File: src/rtl/serial_fs_sub_if.sv
// ---------------------------------------------------------------------------
// serial_fs_sub_if
// Handshake and data bundle for the bit-serial subtractor.
//   start     : operation request, sampled only while the subtractor is idle
//   a, b, bin : minuend, subtrahend and borrow-in, captured on accepted start
//   busy      : operation in progress (bit steps plus the done cycle)
//   done      : one-cycle completion pulse
//   diff      : a - b - bin modulo 2^N
//   bout      : unsigned borrow-out
//   ovf       : signed (two's-complement) overflow
//   zero      : diff == 0
// The master drives the request side; the slave (the subtractor) drives
// status and results.
// ---------------------------------------------------------------------------
interface serial_fs_sub_if #(
    parameter int N = 8
);
    logic         start;
    logic [N-1:0] a;
    logic [N-1:0] b;
    logic         bin;
    logic         busy;
    logic         done;
    logic [N-1:0] diff;
    logic         bout;
    logic         ovf;
    logic         zero;

    modport master (
        output start, a, b, bin,
        input  busy, done, diff, bout, ovf, zero
    );

    modport slave (
        input  start, a, b, bin,
        output busy, done, diff, bout, ovf, zero
    );
endinterface

File: src/rtl/serial_fs_sub.sv
// ---------------------------------------------------------------------------
// serial_fs_sub
// Bit-serial two's-complement subtractor: one full-subtractor cell and a
// borrow flip-flop compute diff = a - b - bin over N clocks, LSB first.
// Ports:
//   i_clk : rising-edge clock
//   i_rst : synchronous, active-high reset
//   bus   : serial_fs_sub_if.slave (start/a/b/bin in, busy/done/diff/bout/
//           ovf/zero out)
// Timing: start accepted in IDLE at edge 0, bits processed at edges 1..N,
// done high for the cycle after edge N, back in IDLE one edge later.
// Results hold until the next operation completes or reset.
// ---------------------------------------------------------------------------
module serial_fs_sub #(
    parameter int N = 8
) (
    input  logic           i_clk,
    input  logic           i_rst,
    serial_fs_sub_if.slave bus
);
    localparam int CW = $clog2(N);

    localparam logic [1:0] S_IDLE  = 2'd0;
    localparam logic [1:0] S_SHIFT = 2'd1;
    localparam logic [1:0] S_DONE  = 2'd2;

    logic [1:0]    r_state;
    logic [N-1:0]  r_a_sr;
    logic [N-1:0]  r_b_sr;
    logic [N-1:0]  r_res_sr;
    logic          r_br;
    logic [CW-1:0] r_cnt;
    logic          r_a_msb;
    logic          r_b_msb;
    logic          r_zacc;
    logic [N-1:0]  r_diff;
    logic          r_bout;
    logic          r_ovf;
    logic          r_zero;

    logic          w_ai;
    logic          w_bi;
    logic          w_d;
    logic          w_br_next;
    logic [N-1:0]  w_res_next;
    logic          w_last;

    // Full-subtractor cell on the current LSBs and the stored borrow.
    assign w_ai       = r_a_sr[0];
    assign w_bi       = r_b_sr[0];
    assign w_d        = w_ai ^ w_bi ^ r_br;
    assign w_br_next  = (~w_ai & w_bi) | (~(w_ai ^ w_bi) & r_br);
    // Result bits enter at the MSB so that after N steps bit 0 holds the LSB.
    assign w_res_next = {w_d, r_res_sr[N-1:1]};
    assign w_last     = (r_cnt == CW'(N - 1));

    always_ff @(posedge i_clk) begin
        // NOTE: every register here uses non-blocking assignment so all of
        // them update from the same pre-edge values; reset is synchronous,
        // so it lives inside this edge-triggered block rather than in the
        // sensitivity list.
        if (i_rst) begin
            r_state  <= S_IDLE;
            r_a_sr   <= '0;
            r_b_sr   <= '0;
            r_res_sr <= '0;
            r_br     <= 1'b0;
            r_cnt    <= '0;
            r_a_msb  <= 1'b0;
            r_b_msb  <= 1'b0;
            r_zacc   <= 1'b0;
            r_diff   <= '0;
            r_bout   <= 1'b0;
            r_ovf    <= 1'b0;
            r_zero   <= 1'b0;
        end else begin
            case (r_state)
                S_IDLE: begin
                    if (bus.start) begin
                        r_a_sr  <= bus.a;
                        r_b_sr  <= bus.b;
                        r_br    <= bus.bin;
                        r_a_msb <= bus.a[N-1];
                        r_b_msb <= bus.b[N-1];
                        r_cnt   <= '0;
                        r_zacc  <= 1'b0;
                        r_state <= S_SHIFT;
                    end
                end

                S_SHIFT: begin
                    r_a_sr   <= r_a_sr >> 1;
                    r_b_sr   <= r_b_sr >> 1;
                    r_res_sr <= w_res_next;
                    r_br     <= w_br_next;
                    r_zacc   <= r_zacc | w_d;
                    r_cnt    <= r_cnt + CW'(1);
                    if (w_last) begin
                        // Publish all result flags together with the final bit.
                        r_diff  <= w_res_next;
                        r_bout  <= w_br_next;
                        // Overflow only possible when operand signs differ and
                        // the result sign does not follow the minuend.
                        r_ovf   <= (r_a_msb != r_b_msb) && (w_d != r_a_msb);
                        r_zero  <= ~(r_zacc | w_d);
                        r_state <= S_DONE;
                    end
                end

                S_DONE: begin
                    r_state <= S_IDLE;
                end

                default: begin
                    r_state <= S_IDLE;
                end
            endcase
        end
    end

    assign bus.busy = (r_state != S_IDLE);
    assign bus.done = (r_state == S_DONE);
    assign bus.diff = r_diff;
    assign bus.bout = r_bout;
    assign bus.ovf  = r_ovf;
    assign bus.zero = r_zero;

endmodule

File: src/flat_wrapper.sv
// flat-port wrapper written by rule: the top's interface ports become plain ports
module serial_fs_sub_flat 
#(
    parameter int N = 8
)
  (i_clk, i_rst, bus_start, bus_a, bus_b, bus_bin, bus_busy, bus_done, bus_diff, bus_bout, bus_ovf, bus_zero);
  serial_fs_sub_if #(.N(N)) bus_i ();
  input  logic i_clk;
  input  logic i_rst;
  input wire logic [$bits(bus_i.start)-1:0] bus_start;
  input wire logic [$bits(bus_i.a)-1:0] bus_a;
  input wire logic [$bits(bus_i.b)-1:0] bus_b;
  input wire logic [$bits(bus_i.bin)-1:0] bus_bin;
  output wire logic [$bits(bus_i.busy)-1:0] bus_busy;
  output wire logic [$bits(bus_i.done)-1:0] bus_done;
  output wire logic [$bits(bus_i.diff)-1:0] bus_diff;
  output wire logic [$bits(bus_i.bout)-1:0] bus_bout;
  output wire logic [$bits(bus_i.ovf)-1:0] bus_ovf;
  output wire logic [$bits(bus_i.zero)-1:0] bus_zero;
  assign bus_i.start = bus_start;
  assign bus_i.a = bus_a;
  assign bus_i.b = bus_b;
  assign bus_i.bin = bus_bin;
  assign bus_busy = bus_i.busy;
  assign bus_done = bus_i.done;
  assign bus_diff = bus_i.diff;
  assign bus_bout = bus_i.bout;
  assign bus_ovf = bus_i.ovf;
  assign bus_zero = bus_i.zero;
  serial_fs_sub #(.N(N)) u_core (.i_clk(i_clk), .i_rst(i_rst), .bus(bus_i));
endmodule
File: config.mk
export PLATFORM = asap7
export DESIGN_NAME = serial_fs_sub_flat
export DESIGN_NICKNAME = d
export VERILOG_FILES = /design/src/rtl/serial_fs_sub_if.sv /design/src/rtl/serial_fs_sub.sv /design/src/flat_wrapper.sv
export SDC_FILE = /design/constraint.sdc
export NUM_CORES = 1
export LEC_CHECK = 0
export ABC_CLOCK_PERIOD_IN_PS = 650
export BUFFER_PORTS_ARGS = -buffer_cell BUFx4_ASAP7_75t_R
export CAP_MARGIN = 30
export CORE_MARGIN = 0.5
export CORE_UTILIZATION = 40
export CORNER = WC
export CTS_BUF_LIST = BUFx16f_ASAP7_75t_R
export CTS_CLUSTER_DIAMETER = 30
export DETAILED_ROUTE_END_ITERATION = 7
export PLACE_DENSITY = 0.69
export SLEW_MARGIN = 20
export SYNTH_ARGS = -nofsm -noshare
export SYNTH_HDL_FRONTEND = slang
export SYNTH_SLANG_ARGS = --single-unit
File: constraint.sdc
# times in ps, capacitances in fF
create_clock -name i_clk -period 650 [get_ports i_clk]
set_input_delay 65 -clock i_clk [delete_from_list [all_inputs] [get_ports i_clk]]
set_output_delay 65 -clock i_clk [all_outputs]
set_load 1 [all_outputs]
==> results of run 1 <==
==> power groups by stage <==
stage,logic (µW),clock network (µW),registers (µW)
after floorplan,18.5,0,71.3
after global placement,20.7,0,71.6
after detailed placement,21.5,0,71.6
after CTS,21.6,66.9,70.2
after global routing,23.1,68.9,70.4
final,22.0,66.2,70.2
==> cell type report <==
cell class | instances | area, µm²
inverters | 26 | 1.17
flip-flops and latches | 43 | 12.5
clock buffers | 5 | 1.60
fillers | 358 | 37.0
well taps | 62 | 1.81
clock inverters | 3 | 0.190
repair buffers | 38 | 4.17
multi-input cells | 117 | 13.3
==> metal layers <==
layer,wire [µm],part of all wire [%],vias to the layer above
M3,205,48,70
M6,0,0,0
M7,0,0,-
M4,25,5.9,18
M1,-,-,750
M5,9,2.1,0
M2,185,43,930
==> per-stage QoR <==
step	total power [µW]	worst slack (ps)	hold WS, ps
CTS	159	193	66.2
floorplan	89.8	269	74.9
global placement	92.3	196	77.5
finish	158	231	66.4
detailed placement	93.1	189	79.8
global route	162	215	66.2
==> worst reg2reg max path: stages, from the launching register on <==
cell and delay, ps:
DFFHQNx1_ASAP7_75t_R 106, INVx1_ASAP7_75t_R 85, AND3x1_ASAP7_75t_R 93, BUFx4f_ASAP7_75t_R 55, NAND2x1_ASAP7_75t_R 17, OA211x2_ASAP7_75t_R 54
==> registers in the layout, indices dropped and copies added (netlist names) <==
register,cells
u_core.bus.bout,1
u_core.r_br,1
u_core.r_a_msb,1
u_core.r_res_sr,7
u_core.r_state,2
u_core.r_b_sr,8
u_core.bus.zero,1
u_core.bus.diff,8
u_core.r_zacc,1
u_core.r_cnt,3
u_core.r_a_sr,8
u_core.bus.ovf,1
u_core.r_b_msb,1
==> final timing paths <==
path,slack (ps),end,start,depth (start not counted)
worst max-delay path,231,u_core.bus.bout$_SDFFE_PP0P_,u_core.r_state[0]$_SDFFE_PP0P_,5
worst min-delay path,66,u_core.r_b_sr[0]$_SDFFE_PP0P_,bus_b[0],3
worst max register to register,231,u_core.bus.bout$_SDFFE_PP0P_,u_core.r_state[0]$_SDFFE_PP0P_,5
worst min register to register,79,u_core.r_zacc$_SDFFE_PP0P_,u_core.r_zacc$_SDFFE_PP0P_,1
==> cell families after synthesis <==
logic type,synth area share [%]
AOI/OAI and AO/OA,29.6
buffers and inverters,13.5
and+or+nand+nor,14.3
DFF,41.9
adders and majority gates,0.683
==> placed cells by master, fill, tap and decap left out, drive strengths merged <==
master / n
AND2: 2
AND3: 6
AO21: 8
AOI21: 2
AOI211: 2
AOI221: 14
BUF: 43
DFFHQN: 43
FA: 1
INV: 29
NAND2: 28
NOR2: 5
NOR3: 1
OA21: 20
OA211: 19
OAI21: 4
OR2: 1
OR3: 3
OR5: 1
==> impl_metrics.tcl, run 1 <==
set metrics [dict create \
    run_status "completed" \
    busiest_metal_layer_after_global_routing "M2" \
    relative_contribution_of_sequential_cells_to_total_power_pct 44.3 \
    hold_path.class "in2reg" \
    post-route-drc-count 0 \
    cap_violations 0 \
    route.antenna.remaining_nets 0 \
    worst_pin_slew_ps 193 \
    synth_instances 219 \
    overflow_left_after_global_routing 0 \
    synth_flop_cell "DFFHQNx1_ASAP7_75t_R" \
    worst_path_max_delay_cell "DFFHQNx1_ASAP7_75t_R" \
    hold_viol_final 0 \
    max_clock_freq_ghz 2.39 \
    wire_length_of_the_first_global_routing_pass_um 715 \
    cp_num_buf_inv 2 \
    synth.net_count 240 \
    floorplan.die_area_um2 93.0 \
    synth.distinct_cells 24 \
    cts.sinks 43 \
    numPlacedInstances 282 \
    vdd_drop_max_uv 1350 \
    required_ps 697 \
    fin_crit_ps 419 \
    report.final.setup_viol 0 \
    path_max_fanout 11 \
    slowest_delay_ps 106 \
    grt.m3_usage_pct 12.0 \
    synth_largest_area_cell "DFFHQNx1_ASAP7_75t_R" \
    cts_hold_buf 0 \
    p_comb_share_pct 13.9 \
    synth-async-reset-ratio_pct 0 \
    cts-buffers-inserted 5 \
    synthesis_to_layout_area_growth_pct 16.4 \
    coreArea_um2 71.9 \
    swShare_pct 23.4 \
    pins_over_slew_limit 0 \
    post_synth_design_cell_area_um2 29.9 \
    initial_core_utilization_pct 41.6 \
    power.net_switching_uw 37.1 \
    drt_initial_violations 12 \
    ys_seq_elements 43 \
    sequential_fraction_of_the_synthesis_area_pct 41.9 \
    vias 1768 \
    cts_tree "done" \
    pwr_density_cell_nw_per_um2 4550 \
    cts_root_buf "BUFx16f_ASAP7_75t_R" \
    totalWireLength_um 426 \
    final_core_utilization_pct 48.4 \
    crit_arrival_ps 466 \
    stdcell_count 294 \
    htree_num_levels 2 \
    synth_top_cells_by_count "DFFHQNx1_ASAP7_75t_R (43), NAND2x1_ASAP7_75t_R (27), INVx1_ASAP7_75t_R (25)" \
    critical_path.top_delay_family "buffers and inverters" \
    finalCritPeriodShare_pct 64.5 \
    via_cell_ratio 6.01 \
    chipHeight_um 9.65 \
    grt_setup_unrepaired "false" \
    cts_max_path_buffers 2 \
    clkSlewWorstSetupHoldPaths_ps 15 \
    power.share.clock_pct 41.8 \
    worstSetupStartpointType "register" \
    worst_setup_path_end_kind "register" \
    cts_setup_buffers 0 \
    slew_hr_pct 39.8 \
    power.leakage_uw 0.435 \
    drt_pre_antenna_iters 3 \
    hpwl_after_detailed_placement_um 293 \
    rows 31 \
    num_antenna_cells 0 \
    synthMostInstantiatedCell "DFFHQNx1_ASAP7_75t_R" \
    grtUsagem4_pct 2.14 \
    grt_start_max_net_pins 23 \
    p_int_uw 121 \
    insertion_delay_ps 55 \
    timing.critical_path.cells "INVx1 > AND3x1 > BUFx4f > NAND2x1 > OA211x2" \
    grt_pass1_vias 1689 \
    cts.repair.resized 0 \
    grtUsagem2_pct 14.2 \
    io_pins 33 \
    nNetsFinal 252 \
    rd_place_congestion 0.491 \
    synthesis.area_per_instance_um2 0.137 \
    floorplan.die.width_um 9.65 \
    yosys_warnings 1 \
    worst_clock_skew_ps 2.68 \
    io_buffers 32 \
    grt.total_usage_pct 6.18 \
    yosysTopAreaCellShare_pct 41.9 \
    setup.worst_path.class "reg2reg" \
    routed_wirelength_normalized_by_instance_count_um 1.45 \
    post_synth_main_area_contributors "DFFHQNx1_ASAP7_75t_R (42%), AOI221x1_ASAP7_75t_R (9.6%), NAND2x1_ASAP7_75t_R (7.9%)" \
    setup-tns-final_ps 0 \
    drive_gt1_share_pct 38.8 \
    postLayoutCellArea_um2 34.8 \
    detailed_place.area_um2 32.5 \
]
No activity file was read; power rests on OpenSTA's default activity.
==> run 2, diff against run 1 <==
- ABC_AREA: unset -> 1
- ABC_CLOCK_PERIOD_IN_PS: 650 -> 380
- PLACE_DENSITY: 0.69 -> 0.71
- clock period: 650 -> 380 ps (I/O delays scaled with it)
==> run 2 against run 1 <==
Compared with the run above:
- via count is 11% higher
- critical endpoint is now u_core.bus.diff[2]$_SDFFE_PP0P_
- synthesized cell count is 16% higher
- count of clock-buffer cells in the layout stayed put
- global-route usage is 0.26 points higher
- synthesized area is 6.8% higher
- flip-flop and latch count stayed put
- routed wire length is 8.5% higher
- critical path depth stayed put
==> impl_metrics.tcl, run 2 <==
set metrics [dict create \
    yosysTopAreaCellShare_pct 39.3 \
    pins_over_slew_limit 0 \
    nNetsFinal 310 \
    critical_path.top_delay_family "simple AND/OR/NAND/NOR gates" \
    synth.distinct_cells 23 \
    path_max_fanout 19 \
    beginning_of_the_worst_hold_path "bus_a[4]" \
    busiest_metal_layer_after_global_routing "M2" \
    drt_pre_antenna_iters 2 \
    totalWireLength_um 462 \
    max_clock_freq_ghz 2.92 \
    fin_crit_ps 342 \
    setup.worst_path.class "reg2reg" \
    chipHeight_um 9.93 \
    cts-buffers-inserted 5 \
    crit_arrival_ps 386 \
    post_synth_main_area_contributors "DFFHQNx1_ASAP7_75t_R (39%), AOI21x1_ASAP7_75t_R (15%), NAND2x1_ASAP7_75t_R (12%)" \
    route.antenna.remaining_nets 0 \
    run_status "completed" \
    cts_hold_buf 0 \
    grt_pass1_vias 1960 \
    io_buffers 32 \
    synth_top_cells_by_count "INVx1_ASAP7_75t_R (44), NAND2x1_ASAP7_75t_R (44), DFFHQNx1_ASAP7_75t_R (43)" \
    required_ps 424 \
    synth_instances 254 \
    grt.total_usage_pct 6.44 \
    hold_viol_final 0 \
    cap_violations 0 \
    slowest_delay_ps 110 \
    cts.sinks 43 \
    cp_num_buf_inv 1 \
    synthesis.area_per_instance_um2 0.126 \
    fin_total_pwr_uw 277 \
    worst_pin_slew_ps 146 \
    rd_place_congestion 0.506 \
    synth_flop_cell "DFFHQNx1_ASAP7_75t_R" \
    finalCritPeriodShare_pct 90.1 \
    io_pins 33 \
    cts_max_path_buffers 2 \
    grt_setup_unrepaired "false" \
    coreArea_um2 76.5 \
    path_common_cell "NOR2x2_ASAP7_75t_R" \
    grt_start_max_net_pins 20 \
    worst_setup_path_end_kind "register" \
    grtUsagem4_pct 2.11 \
    rows 32 \
    post_synth_design_cell_area_um2 31.9 \
    num_antenna_cells 0 \
    cts.repair.resized 0 \
    highest_count_cells_in_the_layout_ignoring_fill_and_taps "NAND2x1_ASAP7_75t_R (44), DFFHQNx1_ASAP7_75t_R (43), INVx1_ASAP7_75t_R (42), AOI21x1_ASAP7_75t_R (42), BUFx4_ASAP7_75t_R (32)" \
    vdd_drop_max_uv 2610 \
    drive_gt1_share_pct 27.3 \
    clkSlewWorstSetupHoldPaths_ps 16 \
    synth_largest_area_cell "DFFHQNx1_ASAP7_75t_R" \
    grt.m3_usage_pct 13.1 \
    hold_path.class "in2reg" \
    ys_seq_elements 43 \
    timing.rr.start "u_core.r_state[0]$_SDFFE_PP0P_" \
    cts_setup_buffers 0 \
    number_of_filler_cells_placed_in_the_layout 399 \
    slew_hr_pct 54.4 \
    floorplan.die_area_um2 98.7 \
    timing.hold.ws_ps 31.8 \
    insertion_delay_ps 55 \
    drt_initial_violations 29 \
    htree_num_levels 2 \
    floorplan.die.width_um 9.93 \
    vias 1966 \
    synthesis_to_layout_area_growth_pct 19.5 \
    seq_area_um2 12.5 \
    synth-async-reset-ratio_pct 0 \
    via_cell_ratio 5.57 \
    grtUsagem2_pct 14.1 \
    multiInputGateArea_um2 15.7 \
    routed_wirelength_normalized_by_instance_count_um 1.31 \
    pwr_density_cell_nw_per_um2 7250 \
    post-route-drc-count 0 \
    overflow_left_after_global_routing 0 \
    sequential_fraction_of_the_synthesis_area_pct 39.3 \
    cts_root_buf "BUFx16f_ASAP7_75t_R" \
    yosys_warnings 1 \
    worstSetupStartpointType "register" \
    worst_clock_skew_ps 2.89 \
    wire_length_of_the_first_global_routing_pass_um 809 \
    cts_tree "done" \
    mostFrequentLayoutCell "NAND2x1_ASAP7_75t_R" \
    initial_core_utilization_pct 41.7 \
    power.leakage_uw 0.461 \
    worstSetupStartpoint "u_core.r_state[0]$_SDFFE_PP0P_" \
    synth.net_count 275 \
    report.final.setup_viol 0 \
    hpwl_after_detailed_placement_um 344 \
    worst_path_max_delay_cell "DFFHQNx1_ASAP7_75t_R" \
    timing.critical_path.cells "NOR2x2 > INVx4 > NOR2x2 > NAND2x1 > AOI21x1" \
]
[run 2: cell count changes after synthesis, moves of 4 or more]
cell,delta
AND3x1_ASAP7_75t_R,-5
OAI21x1_ASAP7_75t_R,+16
BUFx2_ASAP7_75t_R,-15
INVx1_ASAP7_75t_R,+19
OA211x2_ASAP7_75t_R,-19
INVx2_ASAP7_75t_R,+4
BUFx3_ASAP7_75t_R,-6
AOI221x1_ASAP7_75t_R,-14
AO21x1_ASAP7_75t_R,-6
NAND2x1_ASAP7_75t_R,+17
AOI21x1_ASAP7_75t_R,+40
NOR2x1_ASAP7_75t_R,+5
[run 2: report_power, final]
part           internal, µW  leakage [µW]  switching (µW)  total, µW
logic                  18.8         0.308            27.6       46.7
registers               115         0.116            2.89        118
clock network          72.0        0.0368            39.9        112
[run 2: path summary, 6_finish.rpt]
check	endpoint	slack [ps]	depth (start not counted)
max	u_core.bus.diff[2]$_SDFFE_PP0P_	38	5
min	u_core.r_a_sr[4]$_SDFFE_PP0P_	32	3
max reg2reg	u_core.bus.diff[2]$_SDFFE_PP0P_	38	5
min reg2reg	u_core.r_b_msb$_SDFFE_PP0P_	79	1
[run 2: per-stage QoR]
stage	TNS [ps]	cells	cell area, µm²	utilization [%]	setup slack [ps]
6_report	0	353	38.2	49.9	37.7
3_3_place_gp	0	346	36.4	47.6	46.7
3_5_place_dp	0	346	36.4	47.6	42.3
5_1_grt	0	353	38.2	49.9	21.0
2_1_floorplan	-21.0	254	32.0	-	-21.0
4_1_cts	0	353	38.2	49.9	37.7
[run 2: kinds of logic (layout without fill, tap and decap cells)]
group,after synthesis,after routing,share of synthesized area (%)
fa+ha+maj,1,1,0.639
flops,43,43,39.3
simple gates,65,65,19.5
buf+inv,63,98,11.7
compound gates,82,82,28.9
[run 2: final cells by class]
cell class | count | share of cell area, %
clock buffers | 5 | 4.20
clock inverters | 2 | 0.306
inverters | 49 | 5.96
flip-flops and latches | 43 | 32.9
repair buffers | 42 | 10.7
well taps | 64 | 4.89
multi-input cells | 148 | 41.0
[run 2: layer usage]
| layer | up-vias | part of all wire, % | wire, µm |
|---|---|---|---|
| M1 | 853 | - | - |
| M2 | 1027 | 42 | 195 |
| M3 | 68 | 50 | 229 |
| M4 | 18 | 6.1 | 28 |
| M5 | 0 | 1.9 | 9 |
| M6 | 0 | 0 | 0 |
| M7 | - | 0 | 0 |
[run 2: worst min-delay path: stages]
cell and delay [ps]:
BUFx4_ASAP7_75t_R 34, NAND2x1_ASAP7_75t_R 19, AOI21x1_ASAP7_75t_R 15
==> run 3, diff against run 2 <==
- ABC_CLOCK_PERIOD_IN_PS: 380 -> unset
- PLACE_DENSITY: 0.71 -> 0.69
- clock period: 380 -> 360 ps (I/O delays scaled with it)
==> run 3 against run 2 <==
Compared with the run above:
- register-to-register slack lost 4 ps
- count of clock-buffer cells in the layout grew 1
- clock skew grew 0.17 ps
- total power grew 12%
- global-route usage shrank 0.41 points
==> impl_metrics.tcl, run 3 (same netlist as run 2, synthesis figures left out) <==
set metrics [dict create \
    cts_root_buf "BUFx16f_ASAP7_75t_R" \
    htree_num_levels 2 \
    cap_violations 0 \
    final_core_utilization_pct 50.4 \
    relative_contribution_of_sequential_cells_to_total_power_pct 40.1 \
    insertion_delay_ps 56 \
    overflow_left_after_global_routing 0 \
    required_ps 397 \
    floorplan.die_area_um2 98.7 \
    worstSetupStartpointType "register" \
    totalWireLength_um 444 \
    drive_gt1_share_pct 27.3 \
    p_comb_share_pct 15.9 \
    hold_path.class "in2reg" \
    io_buffers 32 \
    rd_place_congestion 0.514 \
    drt_pre_antenna_iters 2 \
    setup.worst_path.class "reg2reg" \
    grt_start_max_net_pins 19 \
    fin_total_pwr_uw 310 \
    synthesis_to_layout_area_growth_pct 20.7 \
    via_cell_ratio 5.53 \
    path_max_fanout 17 \
    worst_pin_slew_ps 147 \
    pins_over_slew_limit 0 \
    floorplan.die.width_um 9.93 \
    fin_crit_ps 326 \
    hpwl_after_detailed_placement_um 341 \
    cts-buffers-inserted 5 \
    cts_tree "done" \
    cts.repair.resized 0 \
    timing.hold.ws_ps 28.5 \
    coreArea_um2 76.5 \
    cts_max_path_buffers 2 \
    mostFrequentLayoutCell "NAND2x1_ASAP7_75t_R" \
    power.share.clock_pct 44.0 \
    max_clock_freq_ghz 3.07 \
    num_antenna_cells 0 \
    initial_core_utilization_pct 41.7 \
    slew_hr_pct 54.0 \
    hold_end "u_core.r_a_sr[2]$_SDFFE_PP0P_" \
    worst_setup_path_end_kind "register" \
    route.antenna.remaining_nets 0 \
    postLayoutCellArea_um2 38.5 \
    power.leakage_uw 0.470 \
    nNetsFinal 309 \
    hold_viol_final 0 \
    pwr_density_cell_nw_per_um2 8050 \
    routed_wirelength_normalized_by_instance_count_um 1.26 \
    clkSlewWorstSetupHoldPaths_ps 17 \
    vias 1951 \
    worst_clock_skew_ps 3.06 \
    chipHeight_um 9.93 \
    swShare_pct 24.8 \
    grt.total_usage_pct 6.03 \
    vdd_drop_max_uv 2740 \
    grt_setup_unrepaired "false" \
    drt_initial_violations 45 \
    cts_hold_buf 0 \
    run_status "completed" \
    report.final.setup_viol 0 \
    timing.rr.start "u_core.r_state[0]$_SDFFE_PP0P_" \
    detailed_place.area_um2 36.5 \
    worstRegToRegCells 4 \
    highest_count_cells_in_the_layout_ignoring_fill_and_taps "NAND2x1_ASAP7_75t_R (44), DFFHQNx1_ASAP7_75t_R (43), INVx1_ASAP7_75t_R (42), AOI21x1_ASAP7_75t_R (42), BUFx4_ASAP7_75t_R (32)" \
    crit_arrival_ps 363 \
    grt_pass1_vias 1854 \
    p_int_uw 233 \
    finalCritPeriodShare_pct 90.6 \
    beginning_of_the_worst_hold_path "bus_a[2]" \
    wire_length_of_the_first_global_routing_pass_um 763 \
    number_of_filler_cells_placed_in_the_layout 387 \
    cts_setup_buffers 0 \
    worstHoldPathCells 3 \
    cts.sinks 43 \
    r2r_setup_slack_ps 34 \
    rows 32 \
    post-route-drc-count 0 \
    reg2reg_to "u_core.r_cnt[0]$_SDFFE_PP0P_" \
    power.net_switching_uw 77.0 \
    io_pins 33 \
]
==> run 3: cell count changes in the layout (fill, tap and decap cells not counted) <==
cell,delta
BUFx2_ASAP7_75t_R,-2
INVx2_ASAP7_75t_R,-2
INVx3_ASAP7_75t_R,+2
BUFx16f_ASAP7_75t_R,+1
BUFx3_ASAP7_75t_R,-1
BUFx5_ASAP7_75t_R,+1
BUFx6f_ASAP7_75t_R,+1
==> run 3: metal layers <==
layer / share of wire, % / GRT usage (%) / vias to the layer above / wire [µm]
M7: 0 / 0 / - / 0
M3: 49 / 11.5 / 61 / 217
M4: 5.2 / 1.45 / 19 / 23
M5: 3.6 / 2.41 / 0 / 16
M1: - / - / 852 / -
M2: 42 / 14.0 / 1019 / 186
M6: 0 / 0 / 0 / 0
==> run 3: stage by stage <==
step                TNS (ps)  setup slack, ps  std cells
finish                     0             33.9        353
CTS                        0             32.6        353
detailed placement         0             29.3        345
global placement           0             33.4        345
floorplan              -75.7            -41.0        254
global route               0             18.2        353
==> run 3: worst max-delay path by stage <==
stage	start	to	cells past startpoint
after floorplan	u_core.r_br$_SDFFE_PP0P_	u_core.bus.ovf$_SDFFE_PP0P_	7
after global placement	u_core.r_b_sr[0]$_SDFFE_PP0P_	u_core.bus.ovf$_SDFFE_PP0P_	8
after detailed placement	u_core.r_state[0]$_SDFFE_PP0P_	u_core.r_cnt[0]$_SDFFE_PP0P_	4
after CTS	u_core.r_br$_SDFFE_PP0P_	u_core.bus.ovf$_SDFFE_PP0P_	8
after global routing	u_core.r_b_sr[0]$_SDFFE_PP0P_	u_core.bus.ovf$_SDFFE_PP0P_	8
final	u_core.r_state[0]$_SDFFE_PP0P_	u_core.r_cnt[0]$_SDFFE_PP0P_	4
==> run 3: area by class of cell <==
type / count / area [µm²] / area share (%)
multi-input combinational: 148 / 15.7 / 40.6
sequential: 43 / 12.5 / 32.5
timing repair buffer: 41 / 4.13 / 10.7
inverter: 49 / 2.27 / 5.90
clock buffer: 6 / 1.92 / 4.99
tap: 64 / 1.87 / 4.84
clock inverter: 2 / 0.146 / 0.378
==> run 3: critical path: stages (launching register included) <==
cell and delay (ps):
DFFHQNx1_ASAP7_75t_R 109, NOR2x2_ASAP7_75t_R 44, BUFx3_ASAP7_75t_R 71, OA21x2_ASAP7_75t_R 51, OA21x2_ASAP7_75t_R 31
==> run 3: power groups by stage <==
stage | registers [µW] | clock network [µW] | logic [µW]
final | 124 | 137 | 49.2
after CTS | 124 | 138 | 49.7
after global routing | 125 | 142 | 52.0
after floorplan | 127 | 0 | 41.7
after detailed placement | 127 | 0 | 49.6
after global placement | 127 | 0 | 49.4
